$ cat config.mk
export PLATFORM = ihp-sg13g2
export DESIGN_NAME = exc_ctrl
export DESIGN_NICKNAME = d
export VERILOG_FILES = /design/src/rtl/exc_ctrl.sv
export SDC_FILE = /design/constraint.sdc
export NUM_CORES = 1
export LEC_CHECK = 0
export BUFFER_PORTS_ARGS = -buffer_cell sg13g2_buf_4
export CAP_MARGIN = 20
export CORE_MARGIN = 22
export CORE_UTILIZATION = 45
export CTS_BUF_LIST = sg13g2_buf_4 sg13g2_buf_8
export DETAILED_ROUTE_END_ITERATION = 12
export PLACE_DENSITY_LB_ADDON = 0.05
export SKIP_LAST_GASP = 1
export SLEW_MARGIN = 20
export SYNTH_ARGS = -nofsm -noshare
export SYNTH_HDL_FRONTEND = slang
export SYNTH_SLANG_ARGS = --single-unit
$ cat constraint.sdc
create_clock -name clk -period 2.8 [get_ports clk]
set_clock_uncertainty 0.15 [all_clocks]
set_input_delay 0.14 -clock clk [delete_from_list [all_inputs] [get_ports clk]]
set_output_delay 0.14 -clock clk [all_outputs]
set_load 0.01 [all_outputs]
$ cat src/rtl/exc_ctrl.sv
`default_nettype none
// ============================================================================
// Module      : exc_ctrl
// Description : Precise-exception sequencer: prioritises exceptions, commits
//               cause/EPC to coprocessor 0, then runs the flush/redirect cycle.
// Revision    : 1.0 - initial release
// ============================================================================
module exc_ctrl #(
    parameter logic [31:0] HANDLER_ADDR = 32'h0000_4180,
    parameter int unsigned FLUSH_CYCLES = 2
) (
    input  logic        clk,
    input  logic        rst,
    input  logic        ext_int_i,
    input  logic        sys_i,
    input  logic        unimpl_i,
    input  logic        ov_i,
    input  logic        eret_i,
    input  logic [31:0] pc_f_i,
    input  logic [31:0] pc_d_i,
    input  logic [31:0] pc_e_i,
    input  logic [31:0] pc_m_i,
    input  logic [31:0] status_i,
    output logic        cause_epc_write_o,
    output logic [31:0] exc_code_o,
    output logic [31:0] epc_o,
    output logic        ret_op_o,
    output logic        flush_o,
    output logic        redirect_o,
    output logic [31:0] handler_pc_o
);

    localparam logic [3:0] C_FLUSH_LOAD = 4'(FLUSH_CYCLES - 1);

    typedef enum logic [1:0] {
        S_IDLE     = 2'd0,
        S_FLUSH    = 2'd1,
        S_REDIRECT = 2'd2
    } state_t;

    state_t      r_state;
    state_t      w_state_nxt;
    logic [3:0]  r_cnt;
    logic [3:0]  w_cnt_nxt;

    logic        r_sync1;
    logic        r_sync2;
    logic        r_sync_prev;
    logic        r_int_pending;
    logic        w_int_pending_nxt;
    logic        w_int_edge;

    logic        w_en_ov;
    logic        w_en_unimpl;
    logic        w_en_sys;
    logic        w_en_int;
    logic        w_event;
    logic        w_int_acc;
    logic [1:0]  w_code;
    logic [31:0] w_pc_sel;

    logic        w_cew_nxt;
    logic [31:0] w_code_nxt;
    logic [31:0] w_epc_nxt;
    logic        w_ret_nxt;
    logic        w_flush_nxt;
    logic        w_redirect_nxt;
    logic [31:0] w_hpc_nxt;

    logic        w_unused_status;
    assign w_unused_status = &{1'b0, status_i[31:4]};

    assign w_int_edge  = r_sync2 & ~r_sync_prev;
    assign w_en_ov     = ov_i & status_i[3];
    assign w_en_unimpl = unimpl_i & status_i[2];
    assign w_en_sys    = sys_i & status_i[1];
    assign w_en_int    = r_int_pending & status_i[0];

    // Oldest instruction in the pipe wins
    always_comb begin
        w_event  = 1'b1;
        w_code   = 2'd0;
        w_pc_sel = pc_f_i;
        if (w_en_ov) begin
            w_code   = 2'd3;
            w_pc_sel = pc_m_i;
        end else if (w_en_unimpl) begin
            w_code   = 2'd2;
            w_pc_sel = pc_e_i;
        end else if (w_en_sys) begin
            w_code   = 2'd1;
            w_pc_sel = pc_d_i;
        end else if (!w_en_int) begin
            w_event  = 1'b0;
        end
    end

    assign w_int_acc = (r_state == S_IDLE) && w_event && (w_code == 2'd0);
    // A fresh edge in the accepting cycle re-arms the pending flag
    assign w_int_pending_nxt = w_int_edge | (r_int_pending & ~w_int_acc);

    always_comb begin
        w_state_nxt    = r_state;
        w_cnt_nxt      = r_cnt;
        w_cew_nxt      = 1'b0;
        w_code_nxt     = exc_code_o;
        w_epc_nxt      = epc_o;
        w_ret_nxt      = 1'b0;
        w_flush_nxt    = 1'b0;
        w_redirect_nxt = 1'b0;
        w_hpc_nxt      = 32'd0;
        case (r_state)
            S_IDLE: begin
                if (w_event) begin
                    w_state_nxt = S_FLUSH;
                    w_cnt_nxt   = C_FLUSH_LOAD;
                    w_cew_nxt   = 1'b1;
                    w_code_nxt  = {30'd0, w_code};
                    w_epc_nxt   = w_pc_sel + 32'd4;
                    w_flush_nxt = 1'b1;
                end else if (eret_i) begin
                    w_ret_nxt = 1'b1;
                end
            end
            S_FLUSH: begin
                if (r_cnt == 4'd0) begin
                    w_state_nxt    = S_REDIRECT;
                    w_redirect_nxt = 1'b1;
                    w_hpc_nxt      = HANDLER_ADDR;
                end else begin
                    w_cnt_nxt   = r_cnt - 4'd1;
                    w_flush_nxt = 1'b1;
                end
            end
            S_REDIRECT: begin
                w_state_nxt = S_IDLE;
            end
            default: begin
                w_state_nxt = S_IDLE;
                w_cnt_nxt   = 4'd0;
            end
        endcase
    end

    always_ff @(posedge clk) begin
        if (rst) begin
            r_state           <= S_IDLE;
            r_cnt             <= 4'd0;
            r_sync1           <= 1'b0;
            r_sync2           <= 1'b0;
            r_sync_prev       <= 1'b0;
            r_int_pending     <= 1'b0;
            cause_epc_write_o <= 1'b0;
            exc_code_o        <= 32'd0;
            epc_o             <= 32'd0;
            ret_op_o          <= 1'b0;
            flush_o           <= 1'b0;
            redirect_o        <= 1'b0;
            handler_pc_o      <= 32'd0;
        end else begin
            r_state           <= w_state_nxt;
            r_cnt             <= w_cnt_nxt;
            r_sync1           <= ext_int_i;
            r_sync2           <= r_sync1;
            r_sync_prev       <= r_sync2;
            r_int_pending     <= w_int_pending_nxt;
            cause_epc_write_o <= w_cew_nxt;
            exc_code_o        <= w_code_nxt;
            epc_o             <= w_epc_nxt;
            ret_op_o          <= w_ret_nxt;
            flush_o           <= w_flush_nxt;
            redirect_o        <= w_redirect_nxt;
            handler_pc_o      <= w_hpc_nxt;
        end
    end

endmodule
`default_nettype wire

$ cat ihp-sg13g2_excerpts/config.mk
# From ihp-sg13g2/config.mk (excerpt)
# A value set with ?= is a default, which the design's own settings replace.
export DONT_USE_CELLS += \
sg13g2_lgcp_1 \
sg13g2_sighold \
sg13g2_slgcp_1 \
sg13g2_dfrbp_2
export IO_PLACER_V ?= Metal2
export IO_PLACER_H ?= Metal3
export CORE_MARGIN ?= 17.5
export PLACE_DENSITY ?= 0.65
export MIN_ROUTING_LAYER    ?= Metal2
export MAX_ROUTING_LAYER    ?= Metal5
$ cat ihp-sg13g2_excerpts/tech.lef
# From ihp-sg13g2/lef/sg13g2_tech.lef (excerpt)
LAYER Metal1
  TYPE ROUTING ;
  DIRECTION HORIZONTAL ;
  PITCH 0.42 ;
  WIDTH 0.16 ;
END Metal1
LAYER Metal2
  TYPE ROUTING ;
  DIRECTION VERTICAL ;
  PITCH 0.48 ;
  WIDTH 0.20 ;
END Metal2
LAYER Metal3
  TYPE ROUTING ;
  DIRECTION HORIZONTAL ;
  PITCH 0.42 ;
  WIDTH 0.20 ;
END Metal3
LAYER Metal4
  TYPE ROUTING ;
  DIRECTION VERTICAL ;
  PITCH 0.48 ;
  WIDTH 0.20 ;
END Metal4
LAYER Metal5
  TYPE ROUTING ;
  DIRECTION HORIZONTAL ;
  PITCH 0.42 ;
  WIDTH 0.20 ;
END Metal5
# From ihp-sg13g2/lef/sg13g2_stdcell.lef (excerpt)
SITE CoreSite
  CLASS CORE ;
  SIZE 0.48 BY 3.78 ;
END CoreSite
$ cat ihp-sg13g2_excerpts/setRC.tcl
# From ihp-sg13g2/setRC.tcl (excerpt)
# kohm/um and pF/um, for estimates until the routed wires are extracted.
set_layer_rc -layer Metal2 -resistance 2.53519E-03 -capacitance 1.69121E-04
set_layer_rc -layer Metal3 -resistance 1.54329E-03 -capacitance 1.82832E-04
set_layer_rc -layer Metal4 -resistance 6.31424E-04 -capacitance 1.66454E-04
set_layer_rc -layer Metal5 -resistance 6.84051E-04 -capacitance 8.57431E-05
set_wire_rc -signal -resistance 2.07259E-03 -capacitance 1.73072E-04
set_wire_rc -clock -resistance 2.48603E-03 -capacitance 1.44812E-04
$ cat ihp-sg13g2_excerpts/cells.lib
/* An excerpt, not the whole library; the values are those that the flow read. It holds, for a
   selection of cell families, the type with the most total area after synthesis of the first run.
   Some cells of the worst setup path after synthesis of the first run are included. Some of that
   path's arcs have their delay table, in full. The other tables are samples, cut to their first
   index points. Other cells, attributes and tables are omitted. */
/* ihp-sg13g2/lib/sg13g2_stdcell_typ_1p20V_25C.lib */
library (sg13g2_stdcell_typ_1p20V_25C) {
  delay_model : table_lookup;
  capacitive_load_unit (1,pf);
  leakage_power_unit : "1pW";
  time_unit : "1ns";
  voltage_unit : "1V";
  input_threshold_pct_fall : 50;
  input_threshold_pct_rise : 50;
  nom_temperature : 25;
  nom_voltage : 1.2;
  output_threshold_pct_fall : 50;
  output_threshold_pct_rise : 50;
  slew_lower_threshold_pct_fall : 20;
  slew_lower_threshold_pct_rise : 20;
  slew_upper_threshold_pct_fall : 80;
  slew_upper_threshold_pct_rise : 80;
  operating_conditions (sg13g2_stdcell_typ_1p20V_25C) {
    process : 1;
    temperature : 25;
    voltage : 1.2;
  }
  power_lut_template (POWER_7x7ds1) {
    variable_1 : input_transition_time;
    variable_2 : total_output_net_capacitance;
  }
  lu_table_template (TIMING_DELAY_7x7ds1) {
    variable_1 : input_net_transition;
    variable_2 : total_output_net_capacitance;
  }
  power_lut_template (passive_POWER_7x1ds1) {
    variable_1 : input_transition_time;
  }
  cell (sg13g2_buf_1) {
    area : 7.2576;
    cell_leakage_power : 110.317;
    pin (X) {
      direction : "output";
      function : "A";
      max_capacitance : 0.3;
      internal_power () {
        related_pin : "A";
        rise_power (POWER_7x7ds1) {
          index_1 ("0.0186, 0.0966");
          index_2 ("0.001, 0.0234");
          values ( \
            "0.00571442, 0.00612442", \
            "0.00544305, 0.00577911" \
          );
        }
      }
    }
    pin (A) {
      direction : "input";
      capacitance : 0.00226339;
      rise_capacitance : 0.00229273;
      fall_capacitance : 0.00223405;
    }
  }
  cell (sg13g2_buf_16) {
    area : 45.36;
    pin (X) {
      direction : "output";
      function : "A";
      max_capacitance : 4.8;
      timing () {
        related_pin : "A";
        timing_sense : positive_unate;
        timing_type : combinational;
        cell_rise (TIMING_DELAY_7x7ds1) {
          index_1 ("0.0186, 0.0966, 0.174, 0.3294, 0.6408, 1.263, 2.5074");
          index_2 ("0.001, 0.3744, 0.624, 1.0368, 1.728, 2.88, 4.8");
          values ( \
            "0.0559696, 0.129942, 0.174003, 0.246122, 0.366899, 0.567565, 0.901839", \
            "0.09361, 0.168776, 0.212744, 0.284899, 0.405533, 0.606663, 0.940961", \
            "0.118026, 0.195208, 0.238981, 0.311206, 0.431669, 0.632459, 0.966917", \
            "0.153532, 0.234971, 0.278392, 0.350112, 0.470125, 0.670778, 1.00496", \
            "0.20233, 0.294003, 0.336776, 0.408536, 0.527923, 0.72739, 1.06152", \
            "0.267844, 0.375442, 0.419163, 0.490642, 0.60992, 0.808407, 1.14129", \
            "0.357741, 0.487835, 0.534002, 0.609052, 0.728364, 0.926306, 1.25873" \
          );
        }
      }
    }
    pin (A) {
      direction : "input";
      capacitance : 0.0170499;
      rise_capacitance : 0.0173358;
      fall_capacitance : 0.016764;
    }
  }
  cell (sg13g2_dfrbpq_1) {
    area : 48.9888;
    cell_leakage_power : 510.516;
    pin (Q) {
      direction : "output";
      function : "IQ";
      max_capacitance : 0.3;
    }
    pin (CLK) {
      direction : "input";
      capacitance : 0.00276968;
      rise_capacitance : 0.00296935;
      fall_capacitance : 0.00253673;
      internal_power () {
        rise_power (passive_POWER_7x1ds1) {
          index_1 ("0.0186, 0.0966");
          values ( \
            "0.0110468, 0.0106605" \
          );
        }
      }
    }
    pin (D) {
      direction : "input";
      capacitance : 0.00141962;
      rise_capacitance : 0.00140953;
      fall_capacitance : 0.00142972;
    }
    pin (RESET_B) {
      direction : "input";
      capacitance : 0.00508666;
      rise_capacitance : 0.00509659;
      fall_capacitance : 0.00507838;
    }
    ff (IQ,IQN) {
      clear : "RESET_B'";
      clocked_on : "CLK";
      next_state : "D";
    }
  }
  cell (sg13g2_mux2_1) {
    area : 18.144;
    cell_leakage_power : 246.339;
    pin (X) {
      direction : "output";
      function : "(!S*A0)+(S*A1)";
      max_capacitance : 0.3;
    }
    pin (A0) {
      direction : "input";
      capacitance : 0.00278055;
      rise_capacitance : 0.00282301;
      fall_capacitance : 0.00273808;
    }
    pin (A1) {
      direction : "input";
      capacitance : 0.00288461;
      rise_capacitance : 0.0029269;
      fall_capacitance : 0.00284232;
    }
    pin (S) {
      direction : "input";
      capacitance : 0.00505031;
      rise_capacitance : 0.00509659;
      fall_capacitance : 0.00500403;
    }
  }
  cell (sg13g2_nand4_1) {
    area : 10.8864;
    pin (Y) {
      direction : "output";
      function : "!(A*B*C*D)";
      max_capacitance : 0.3;
      timing () {
        related_pin : "D";
        timing_sense : negative_unate;
        timing_type : combinational;
        cell_fall (TIMING_DELAY_7x7ds1) {
          index_1 ("0.0186, 0.0966, 0.174, 0.3294, 0.6408, 1.263, 2.5074");
          index_2 ("0.001, 0.0234, 0.039, 0.0648, 0.108, 0.18, 0.3");
          values ( \
            "0.0829563, 0.26089, 0.383439, 0.585524, 0.924268, 1.4886, 2.429", \
            "0.108794, 0.289985, 0.412895, 0.615797, 0.954387, 1.51909, 2.45905", \
            "0.1265, 0.313436, 0.436884, 0.639755, 0.978807, 1.54337, 2.48389", \
            "0.15249, 0.354015, 0.480567, 0.684932, 1.02435, 1.58912, 2.53059", \
            "0.187634, 0.422377, 0.557601, 0.77073, 1.11463, 1.68012, 2.62139", \
            "0.228723, 0.531543, 0.685669, 0.918641, 1.28188, 1.86062, 2.80524", \
            "0.284925, 0.693449, 0.885356, 1.15815, 1.56272, 2.18255, 3.1595" \
          );
        }
      }
    }
    pin (A) {
      direction : "input";
      capacitance : 0.00287103;
      rise_capacitance : 0.00290247;
      fall_capacitance : 0.00283958;
    }
    pin (B) {
      direction : "input";
      capacitance : 0.00301034;
      rise_capacitance : 0.00310698;
      fall_capacitance : 0.00291369;
    }
    pin (C) {
      direction : "input";
      capacitance : 0.00302907;
      rise_capacitance : 0.00313842;
      fall_capacitance : 0.00291972;
    }
    pin (D) {
      direction : "input";
      capacitance : 0.00299934;
      rise_capacitance : 0.00312127;
      fall_capacitance : 0.00287742;
    }
  }
  cell (sg13g2_o21ai_1) {
    area : 9.072;
    cell_leakage_power : 126.64;
    pin (Y) {
      direction : "output";
      function : "!((A1+A2)*B1)";
      max_capacitance : 0.3;
    }
    pin (A1) {
      direction : "input";
      capacitance : 0.00337155;
      rise_capacitance : 0.00346418;
      fall_capacitance : 0.00327892;
    }
    pin (A2) {
      direction : "input";
      capacitance : 0.0033406;
      rise_capacitance : 0.00352754;
      fall_capacitance : 0.00315366;
    }
    pin (B1) {
      direction : "input";
      capacitance : 0.00320963;
      rise_capacitance : 0.00329962;
      fall_capacitance : 0.00311964;
    }
  }
}
# Use of the excerpt's cells after synthesis of the first run
# synth_cell_usage
lib_cell	count	total_area_um2
dfrbpq_1	48	2351.5
buf_1	91	660.4
o21ai_1	49	444.5
mux2_1	22	399.2
nand4_1	12	130.6
buf_16	1	45.4
types not in the excerpt (27)	366	3692.1
total	589	7723.7

# Cell delays on the worst setup path before layout of the first run
# OpenSTA, ideal clock, no wires.
# synth_launch
path_kind	input port to flip-flop
input_arrival_ns	0.1400
# synth_arcs
lib_cell	pins	edge_in_out	input_transition_ns	load_cap_pF	cell_delay_ns
buf_8	A -> X	rise -> rise	0.0000	0.0202	0.0543
and2_2	B -> X	rise -> rise	0.0228	0.0087	0.1013
buf_8	A -> X	rise -> rise	0.0368	0.0294	0.0758
buf_16	A -> X	rise -> rise	0.0288	0.0418	0.0690
o21ai_1	A2 -> Y	rise -> fall	0.0248	0.0029	0.0494
a221oi_1	B1 -> Y	fall -> rise	0.0358	0.0129	0.2082
and4_1	D -> X	rise -> rise	0.2286	0.0057	0.2170
nand4_1	D -> Y	rise -> fall	0.0528	0.0085	0.1541
buf_4	A -> X	fall -> fall	0.1327	0.0310	0.1328
or4_1	A -> X	fall -> fall	0.0418	0.0028	0.2013
nand3_1	A -> Y	fall -> rise	0.0417	0.0014	0.0339
# synth_path_end
arrival_ns	1.4371
required_ns	2.5302
path_slack_ns	1.0931

==> results of run 1 <==
metrics by stage:
| stage | worst slack (ns) | hold slack (ns) | utilization | cell area [µm²] |
|---|---|---|---|---|
| 6_report | 0.2713 | 0.01980 | 0.6362 | 10680 |
| 5_1_grt | 0.1423 | 0.006698 | 0.6362 | 10680 |
| 3_5_place_dp | 0.4349 | 0.1073 | 0.6246 | 10480 |
| 3_3_place_gp | 0.5061 | 0.09802 | 0.6246 | 10480 |
| 2_1_floorplan | 1.093 | 0.07957 | - | 8486 |
| 4_1_cts | 0.6856 | 0.002479 | 0.6353 | 10660 |
layout make-up:
type,instances,area share
inverters,14,0.007138
multi-input cells,411,0.4006
repair buffers,238,0.2871
clock buffers,9,0.01224
tie cells,107,0.07274
flip-flops and latches,48,0.2203
per-layer routing:
metal / global-route usage / part of all wire / vias up
Metal4: 0 / 0.028 / 6
Metal1: - / - / 2427
Metal3: 0.1799 / 0.48 / 117
Metal5: 0 / 0.0025 / -
Metal2: 0.2509 / 0.49 / 2134
power groups by stage:
stage	clock (mW)	combinational, mW	sequential [mW]
2_1_floorplan	0	0.298	1.06
6_report	0.274	0.562	1.05
5_1_grt	0.314	0.618	1.05
3_3_place_gp	0	0.541	1.06
3_5_place_dp	0	0.552	1.06
4_1_cts	0.285	0.556	1.05
worst max-delay path, stage by stage:
cell and delay (ns):
dlygate4sd3_1 0.36, buf_4 0.11, nand2_1 0.21, buf_1 0.22
nand2_1 0.18, nand3_1 0.17, a221oi_1 0.33, nand4_1 0.19
buf_1 0.16, buf_1 0.15, or4_1 0.22, nand3_1 0.04
placed cells by master, fill, tap and decap left out, types with 12 or more instances in the layout:
| cell | count |
|---|---|
| inv_1 | 14 |
| nand3b_1 | 25 |
| tiehi | 48 |
| o21ai_1 | 49 |
| nand2_1 | 50 |
| a21oi_1 | 38 |
| mux2_1 | 22 |
| buf_1 | 54 |
| and2_1 | 22 |
| nor3_1 | 18 |
| and3_1 | 18 |
| nand3_1 | 23 |
| a221oi_1 | 27 |
| dfrbpq_1 | 48 |
| nor2_1 | 46 |
| buf_4 | 188 |
| nand4_1 | 12 |
| tielo | 59 |
cell families (layout without fill, tap and decap cells):
| kind of cell | Yosys count | count (layout) | share of synthesized area |
|---|---|---|---|
| buffers and inverters | 128 | 261 | 0.1400 |
| flip-flops | 48 | 48 | 0.3044 |
| XOR/XNOR | 9 | 9 | 0.01691 |
| AO/OA/AOI/OAI | 129 | 129 | 0.1764 |
| other | 2 | 107 | 0.001879 |
| AND/OR/NAND/NOR | 251 | 251 | 0.3087 |
| multiplexers | 22 | 22 | 0.05168 |
final timing paths:
path | from | endpoint | slack (ns) | depth (start not counted)
max reg2reg | r_state[0]$_SDFFE_PP0P_ | epc_o[16]$_SDFFE_PP0P_ | 1.06 | 8
min | pc_m_i[1] | epc_o[1]$_SDFFE_PP0P_ | 0.02 | 5
min reg2reg | r_sync1$_SDFF_PP0_ | r_sync2$_SDFF_PP0_ | 0.12 | 1
max | ov_i | epc_o[29]$_SDFFE_PP0P_ | 0.27 | 12
state kept, by name, indices dropped and copies added, names as in the netlist:
name and flops:
r_sync1 1, handler_pc_o 1, r_int_pending 1, epc_o 32, r_sync_prev 1, r_state 2
r_cnt 4, exc_code_o 2, ret_op_o 1, cause_epc_write_o 1, r_sync2 1, flush_o 1
timing repair:
item,CTS,global route
hold endpoints to repair,4,1
hold buffers,3,1
gates resized for setup,0,0
==> flow_metrics.py, run 1 <==
metrics = {
    "pwr": {
        "sw_frac_of_total": 0.2472,
        "p_leak_nw": 445.0,
        "powerDensity_nw_per_um2": 176.5,
        "p_comb_frac": 0.298,
        "power_mw": 1.885,
        "p_sw_mw": 0.4660,
        "clockPowerShare": 0.146,
        "peakVddDrop_mv": 2.876,
        "p_int_mw": 1.418,
        "sequentialPowerShare": 0.556,
    },
    "setup_path": {
        "start_kind": "primary input",
        "cp_max_fo": 8,
        "worstPathArrival_ns": 2.49,
        "worst_ep_required_time_ns": 2.76,
        "critPathKind": "in -> reg",
        "worstSetupEndpointType": "register",
    },
    "grt": {
        "track_usage": 0.1058,
        "grt_pass1_wl_mm": 35.82,
        "grt_pass1_vias": 4903,
        "grt_max_degree": 9,
        "antenna_found_initial": 0,
        "grt_remaining_overflow": 0,
    },
    "synthesis": {
        "yosys_warnings": 1,
        "synth_cells": 589,
        "postSynthAreaPerCell_um2": 13.11,
        "ys_seq_area_frac": 0.3044,
        "netlist_top_cells_count": "buf_1, nand2_1, o21ai_1",
        "ys_seq_elements": 48,
        "synth_flop_cell": "dfrbpq_1",
        "synth_area_um2": 7724,
        "synth.most_common_cell": "buf_1",
        "synth_largest_area_cell": "dfrbpq_1",
        "synth_top_area_frac": 0.3044,
        "synth.distinct_cells": 33,
        "synth_area_leaders": "dfrbpq_1, buf_1, o21ai_1, mux2_1, a221oi_1",
    },
    "placement": {
        "place.gp.congestion": 0.6457,
        "place_inst": 814,
        "hpwl_mm": 21.00,
        "portBuffers": 179,
    },
    "status": {
        "status": "complete, no violations",
    },
    "job": {
        "max_cap_viol_count": 0,
    },
    "drt": {
        "drc": 0,
        "vias": 4684,
        "wirelength_metal2_mm": 11.71,
        "route.metal4.wl_um": 676,
        "metal3_length_mm": 11.69,
        "drt_iter0_drc": 256,
        "routed_wl_mm": 24.13,
        "drtAntennaViolNets": 0,
        "drt-vias-per-instance": 5.664,
        "firstDrtPassIters": 5,
        "wl_per_cell_um": 29.18,
    },
    "sta": {
        "slew_viol_final": 0,
        "setup_tns_ns": 0,
        "fin_crit_sh": 0.9031,
        "worst_slew_pin_slew_ns": 0.4264,
        "final.min_clock_period_ns": 2.529,
        "rsz0062_at_grt": "no",
        "final-setup-viol-count": 0,
        "fmax_ghz": 0.3955,
        "hold_viol_final": 0,
        "maxSlewHeadroom": 0.8299,
        "fanout_violations": 0,
    },
    "clock_network": {
        "cts_max_level": 3,
        "cts_tree": "built",
        "cts_setup_buffers": 0,
        "cts-buffers-inserted": 9,
        "clkLatencyLatePin_ns": 0.23,
        "cts_sinks": 48,
        "clkTransAtPathRegs_ns": 0.05,
        "cts_root_buf": "buf_4",
        "ctsLongestPathBuffers": 2,
    },
    "layout": {
        "area_delta_synth_final_pct": 38.22,
        "nets": 996,
        "antennaDiodeCount": 0,
        "layout.cells.non_filler": 827,
        "post_route_cells_drive_above_1_share": 0.2310,
        "seqCellArea_um2": 2351,
        "n_fill_cell": 929,
        "multi_input_area_um2": 4277,
    },
    "floorplan": {
        "start_util": 0.4603,
        "num_rows": 34,
        "die_y_um": 175.0,
        "coreArea_um2": 16780,
        "tap_cells": 0,
        "pin_count": 267,
        "dieWidth_um": 175.0,
        "die_area_um2": 30630,
    },
    "worst_hold_path": {
        "hp-class": "in -> reg",
    },
}
No activity file was read; power rests on OpenSTA's default activity.
==> run 2: changes to the inputs <==
--- a/config.mk
+++ b/config.mk
@@ -8,8 +8,9 @@
 export BUFFER_PORTS_ARGS = -buffer_cell sg13g2_buf_4
 export CAP_MARGIN = 20
 export CORE_MARGIN = 22
-export CORE_UTILIZATION = 45
+export CORE_UTILIZATION = 52
 export CTS_BUF_LIST = sg13g2_buf_4 sg13g2_buf_8
+export CTS_CLUSTER_SIZE = 4
 export DETAILED_ROUTE_END_ITERATION = 12
 export PLACE_DENSITY_LB_ADDON = 0.05
 export SKIP_LAST_GASP = 1
==> constraint.sdc (replaced) <==
create_clock -name clk -period 3.2 [get_ports clk]
set_clock_uncertainty 0.15 [all_clocks]
set_input_delay 0.16 -clock clk [delete_from_list [all_inputs] [get_ports clk]]
set_output_delay 0.16 -clock clk [all_outputs]
set_load 0.01 [all_outputs]
==> run 2 against run 1 <==
Compared with the run above:
- cell count decreased by 0.36%
- critical path depth unchanged
- die area decreased by 10%
- power decreased by 13%
- hold slack improved by 0.024 ns
- critical path type unchanged
- largest cell class unchanged
- highest routed layer unchanged
==> flow_metrics.py, run 2 (synthesis results as in run 1) <==
metrics = {
    "placement": {
        "hpwl_mm": 20.53,
        "portBuffers": 179,
        "place_ws_ns": 0.7595,
        "place.gp.congestion": 0.6419,
    },
    "setup_path": {
        "r2r_slack_ns": 1.42,
        "worstSetupEndpointType": "register",
        "worstSetupEndpoint": "epc_o[31]$_SDFFE_PP0P_",
        "worst_ep_required_time_ns": 3.16,
        "timing.rr.start": "r_state[0]$_SDFFE_PP0P_",
        "reg2reg_depth": 8,
        "critPathKind": "in -> reg",
        "worstPathArrival_ns": 2.17,
        "reg2reg_to": "epc_o[16]$_SDFFE_PP0P_",
        "start_kind": "primary input",
        "cp-startpoint": "unimpl_i",
        "cp_max_fo": 8,
    },
    "pwr": {
        "p_int_mw": 1.239,
        "sequentialPowerShare": 0.559,
        "p_sw_mw": 0.4030,
        "peakVddDrop_mv": 2.477,
        "p_comb_frac": 0.297,
        "p_leak_nw": 324.2,
        "powerDensity_nw_per_um2": 154.4,
        "power_mw": 1.642,
        "sw_frac_of_total": 0.2454,
        "clockPowerShare": 0.144,
    },
    "layout": {
        "largest_reg_flops": 32,
        "top_regs": "epc_o x32, r_cnt x4",
        "nets": 993,
        "antennaDiodeCount": 0,
        "final_common_cell": "buf_4",
        "final_cell_mix": "buf_4, tielo, buf_1",
        "area_delta_synth_final_pct": 37.68,
        "post_route_cells_drive_above_1_share": 0.2306,
        "top_register": "epc_o",
    },
    "clock_network": {
        "cts-buffers-inserted": 9,
        "cts_tree": "built",
        "clkTransAtPathRegs_ns": 0.04,
        "cts_root_buf": "buf_4",
        "clkLatencyLatePin_ns": 0.23,
        "ctsLongestPathBuffers": 2,
        "cts_sinks": 48,
        "cts_max_level": 3,
    },
    "floorplan": {
        "dieWidth_um": 165.9,
        "coreArea_um2": 14690,
        "num_rows": 32,
        "start_util": 0.5258,
        "pin_count": 267,
        "die_y_um": 165.9,
        "die_area_um2": 27510,
        "tap_cells": 0,
    },
    "sta": {
        "fin_crit_sh": 0.6922,
        "fin_ws_ns": 0.9850,
        "hold_viol_final": 0,
        "slew_viol_final": 0,
        "worst_slew_pin_slew_ns": 0.3968,
        "maxSlewHeadroom": 0.8418,
        "final-setup-viol-count": 0,
        "setup_tns_ns": 0,
        "final.min_clock_period_ns": 2.215,
        "rsz0062_at_grt": "no",
        "fmax_ghz": 0.4515,
        "fanout_violations": 0,
    },
    "status": {
        "status": "complete, no violations",
    },
    "drt": {
        "firstDrtPassIters": 4,
        "drt-vias-per-instance": 5.722,
        "wl_per_cell_um": 28.65,
        "routed_wl_mm": 23.61,
        "vias": 4715,
        "drt_iter0_drc": 278,
        "drc": 0,
        "drtAntennaViolNets": 0,
    },
    "grt": {
        "grt_pass1_vias": 4836,
        "grt_remaining_overflow": 0,
        "track_usage": 0.1137,
        "antenna_found_initial": 0,
        "grt_max_degree": 9,
        "grt_pass1_wl_mm": 35.46,
    },
    "worst_hold_path": {
        "hp-class": "in -> reg",
    },
    "job": {
        "max_cap_viol_count": 0,
    },
}
run 2: power by group through the flow:
stage	clock network, mW	logic (mW)	registers [mW]
after floorplan	0	0.261	0.932
after detailed placement	0	0.480	0.929
after CTS	0.242	0.483	0.918
after global routing	0.265	0.536	0.922
after global placement	0	0.470	0.927
final	0.236	0.488	0.918
run 2: per-stage QoR:
step,cells,cell area [µm²],util,hold slack [ns]
global placement,813,10470,0.7128,0.1017
global route,824,10630,0.7239,0.03101
finish,824,10630,0.7239,0.04398
CTS,824,10630,0.7239,0.03382
detailed placement,813,10470,0.7128,0.1096
floorplan,694,8486,-,0.09636
run 2: critical path, stage by stage:
cell and delay [ns]:
buf_4 0.08, buf_1 0.12, nand2_1 0.11, buf_1 0.18
nor2_2 0.13, a221oi_1 0.39, and4_1 0.26, nand4_1 0.19
buf_1 0.19, buf_1 0.13, or4_1 0.21, nand3_1 0.04
run 2: worst min-delay path by stage:
stage	end	depth (start not counted)	from
CTS	ret_op_o$_SDFF_PP0_	4	status_i[0]
finish	ret_op_o$_SDFF_PP0_	4	status_i[0]
floorplan	r_sync2$_SDFF_PP0_	1	r_sync1$_SDFF_PP0_
global placement	r_sync2$_SDFF_PP0_	1	r_sync1$_SDFF_PP0_
global route	ret_op_o$_SDFF_PP0_	4	status_i[0]
detailed placement	r_sync2$_SDFF_PP0_	1	r_sync1$_SDFF_PP0_
run 2: final cells by class:
class	instances	area, µm²
clock buffer	9	130.6
fill	738	4055
inverter	14	76.20
multi-input combinational	411	4277
sequential	48	2351
tie	107	776.6
timing repair buffer	235	3023
run 2: repair_timing:
action	CTS	global route
hold buffers	2	0
hold endpoints to repair	2	0
resized for setup	0	0
setup buffers	0	0
setup endpoints to repair	0	0
run 2: layer usage:
layer	vias to the layer above	track usage	wire length (µm)
Metal5	-	0	11
Metal4	2	0.003582	733
Metal3	126	0.1898	11520
Metal2	2167	0.2711	11340
Metal1	2420	-	-
==> run 3: changes to the inputs <==
--- a/config.mk
+++ b/config.mk
@@ -8,7 +8,7 @@
 export BUFFER_PORTS_ARGS = -buffer_cell sg13g2_buf_4
 export CAP_MARGIN = 20
 export CORE_MARGIN = 22
-export CORE_UTILIZATION = 52
+export CORE_UTILIZATION = 49
 export CTS_BUF_LIST = sg13g2_buf_4 sg13g2_buf_8
 export CTS_CLUSTER_SIZE = 4
 export DETAILED_ROUTE_END_ITERATION = 12
==> constraint.sdc (replaced) <==
create_clock -name clk -period 2.05 [get_ports clk]
set_clock_uncertainty 0.15 [all_clocks]
set_input_delay 0.1025 -clock clk [delete_from_list [all_inputs] [get_ports clk]]
set_output_delay 0.1025 -clock clk [all_outputs]
set_load 0.01 [all_outputs]
==> run 3 against run 2 <==
Compared with the run above:
- sequential cell count unchanged
- cell count increased by 3.0%
- routed wire length increased by 0.19%
- critical path depth shrank 2
- clock-buffer cell count unchanged
- power up 58%
- non-clock buffer count increased by 25
- critical path type unchanged
==> flow_metrics.py, run 3 (synthesis results as in run 1) <==
metrics = {
    "drt": {
        "top_layer": "Metal4",
        "firstDrtPassIters": 4,
        "drt-vias-per-instance": 5.578,
        "vias": 4736,
        "wl_per_cell_um": 27.86,
        "routed_wl_mm": 23.65,
        "wirelength_metal2_mm": 11.67,
        "drc": 0,
        "drtAntennaViolNets": 0,
        "route.metal4.wl_um": 825,
        "drt_iter0_drc": 287,
        "metal3_length_mm": 11.15,
    },
    "layout": {
        "top_register": "epc_o",
        "final_cell_mix": "buf_4, buf_1, tielo",
        "seqCellArea_um2": 2351,
        "largest_reg_flops": 32,
        "top_regs": "epc_o x32, r_cnt x4",
        "area_delta_synth_final_pct": 41.06,
        "layout.cells.non_filler": 849,
        "multi_input_area_um2": 4277,
        "post_route_cells_drive_above_1_share": 0.2356,
        "n_fill_cell": 812,
        "final_common_cell": "buf_4",
        "antennaDiodeCount": 0,
        "nets": 1018,
    },
    "sta": {
        "fmax_ghz": 0.5501,
        "final.min_clock_period_ns": 1.818,
        "fin_crit_sh": 0.8868,
        "rsz0062_at_grt": "no",
        "final-setup-viol-count": 0,
        "setup_tns_ns": 0,
        "hold_viol_final": 0,
        "fanout_violations": 0,
        "slew_viol_final": 0,
        "worst_slew_pin_slew_ns": 0.2986,
        "maxSlewHeadroom": 0.8809,
    },
    "placement": {
        "hpwl_mm": 20.85,
        "portBuffers": 179,
        "place_inst": 836,
        "place.gp.congestion": 0.6438,
    },
    "floorplan": {
        "num_rows": 33,
        "die_area_um2": 28750,
        "tap_cells": 0,
        "coreArea_um2": 15630,
        "die_y_um": 169.6,
        "start_util": 0.4943,
        "pin_count": 267,
        "dieWidth_um": 169.6,
    },
    "pwr": {
        "sequentialPowerShare": 0.551,
        "p_leak_nw": 367.7,
        "p_sw_mw": 0.6366,
        "power_mw": 2.593,
        "peakVddDrop_mv": 10.48,
        "sw_frac_of_total": 0.2455,
        "p_int_mw": 1.956,
        "p_comb_frac": 0.305,
        "clockPowerShare": 0.144,
        "powerDensity_nw_per_um2": 238.0,
    },
    "setup_path": {
        "cp_max_fo": 8,
        "worst_ep_required_time_ns": 2.01,
        "start_kind": "primary input",
        "worstPathArrival_ns": 1.78,
        "worstSetupEndpointType": "register",
        "critPathKind": "in -> reg",
    },
    "grt": {
        "grt_remaining_overflow": 0,
        "grt_max_degree": 9,
        "antenna_found_initial": 0,
        "grt_pass1_vias": 4984,
        "grt_pass1_wl_mm": 35.37,
        "track_usage": 0.1100,
    },
    "clock_network": {
        "cts.repair.resized": 0,
        "clkTransAtPathRegs_ns": 0.05,
        "ctsHoldBuffers": 3,
        "cts_max_level": 3,
        "cts_setup_buffers": 0,
        "cts_root_buf": "buf_4",
        "cts_tree": "built",
        "ctsLongestPathBuffers": 2,
        "cts-buffers-inserted": 9,
        "clkLatencyLatePin_ns": 0.23,
        "cts_sinks": 48,
    },
    "status": {
        "status": "complete, no violations",
    },
    "worst_hold_path": {
        "hp-class": "in -> reg",
    },
    "job": {
        "max_cap_viol_count": 0,
    },
}
## run 3: changes by cell type in the layout (fill, tap and decap cells not counted), sizes merged
cell	previous run	this run
dlygate4sd3	2	4
buf	242	265
## run 3: worst max-delay path, cell delays in order
cell	delay (ns)
buf_4	0.08
buf_1	0.11
a22oi_1	0.09
buf_1	0.16
a221oi_1	0.31
and4_1	0.24
nand4_1	0.21
buf_1	0.20
or4_1	0.23
nand3_1	0.04
## run 3: worst paths after layout
check / from / end / slack [ns] / cells past startpoint
hold reg to reg: r_sync1$_SDFF_PP0_ / r_sync2$_SDFF_PP0_ / 0.12 / 1
setup / recovery: unimpl_i / epc_o[29]$_SDFFE_PP0P_ / 0.23 / 10
hold / removal: status_i[0] / ret_op_o$_SDFF_PP0_ / 0.02 / 4
setup reg to reg: r_state[0]$_SDFFE_PP0P_ / epc_o[16]$_SDFFE_PP0P_ / 0.53 / 8
## run 3: stage by stage
| step | util | hold slack, ns | worst slack [ns] | instance area (µm²) |
|---|---|---|---|---|
| CTS | 0.6962 | 0.0003787 | 0.2785 | 10880 |
| global route | 0.6972 | 0.001719 | 0.1402 | 10900 |
| global placement | 0.6847 | 0.09979 | 0.1096 | 10700 |
| floorplan | - | 0.04207 | 0.3806 | 8486 |
| detailed placement | 0.6847 | 0.1026 | 0.03043 | 10700 |
| finish | 0.6972 | 0.02400 | 0.2321 | 10900 |
## run 3: routing by layer
layer / global-route usage / up-vias
Metal2: 0.2625 / 2137
Metal1: - / 2468
Metal4: 0.001582 / 0
Metal3: 0.1849 / 131
Metal5: 0 / -
## run 3: area by class of cell
type                       count  area share
multi-input combinational    411      0.3925
timing repair buffer         260      0.3014
sequential                    48      0.2158
tie                          107     0.07127
clock buffer                   9     0.01199
inverter                      14    0.006994
## run 3: power by group through the flow
stage	Combinational (mW)	Sequential, mW	Clock (mW)
after CTS	0.783	1.43	0.383
after global routing	0.868	1.44	0.414
after detailed placement	0.777	1.45	0
after floorplan	0.407	1.45	0
final	0.791	1.43	0.373
after global placement	0.758	1.45	0
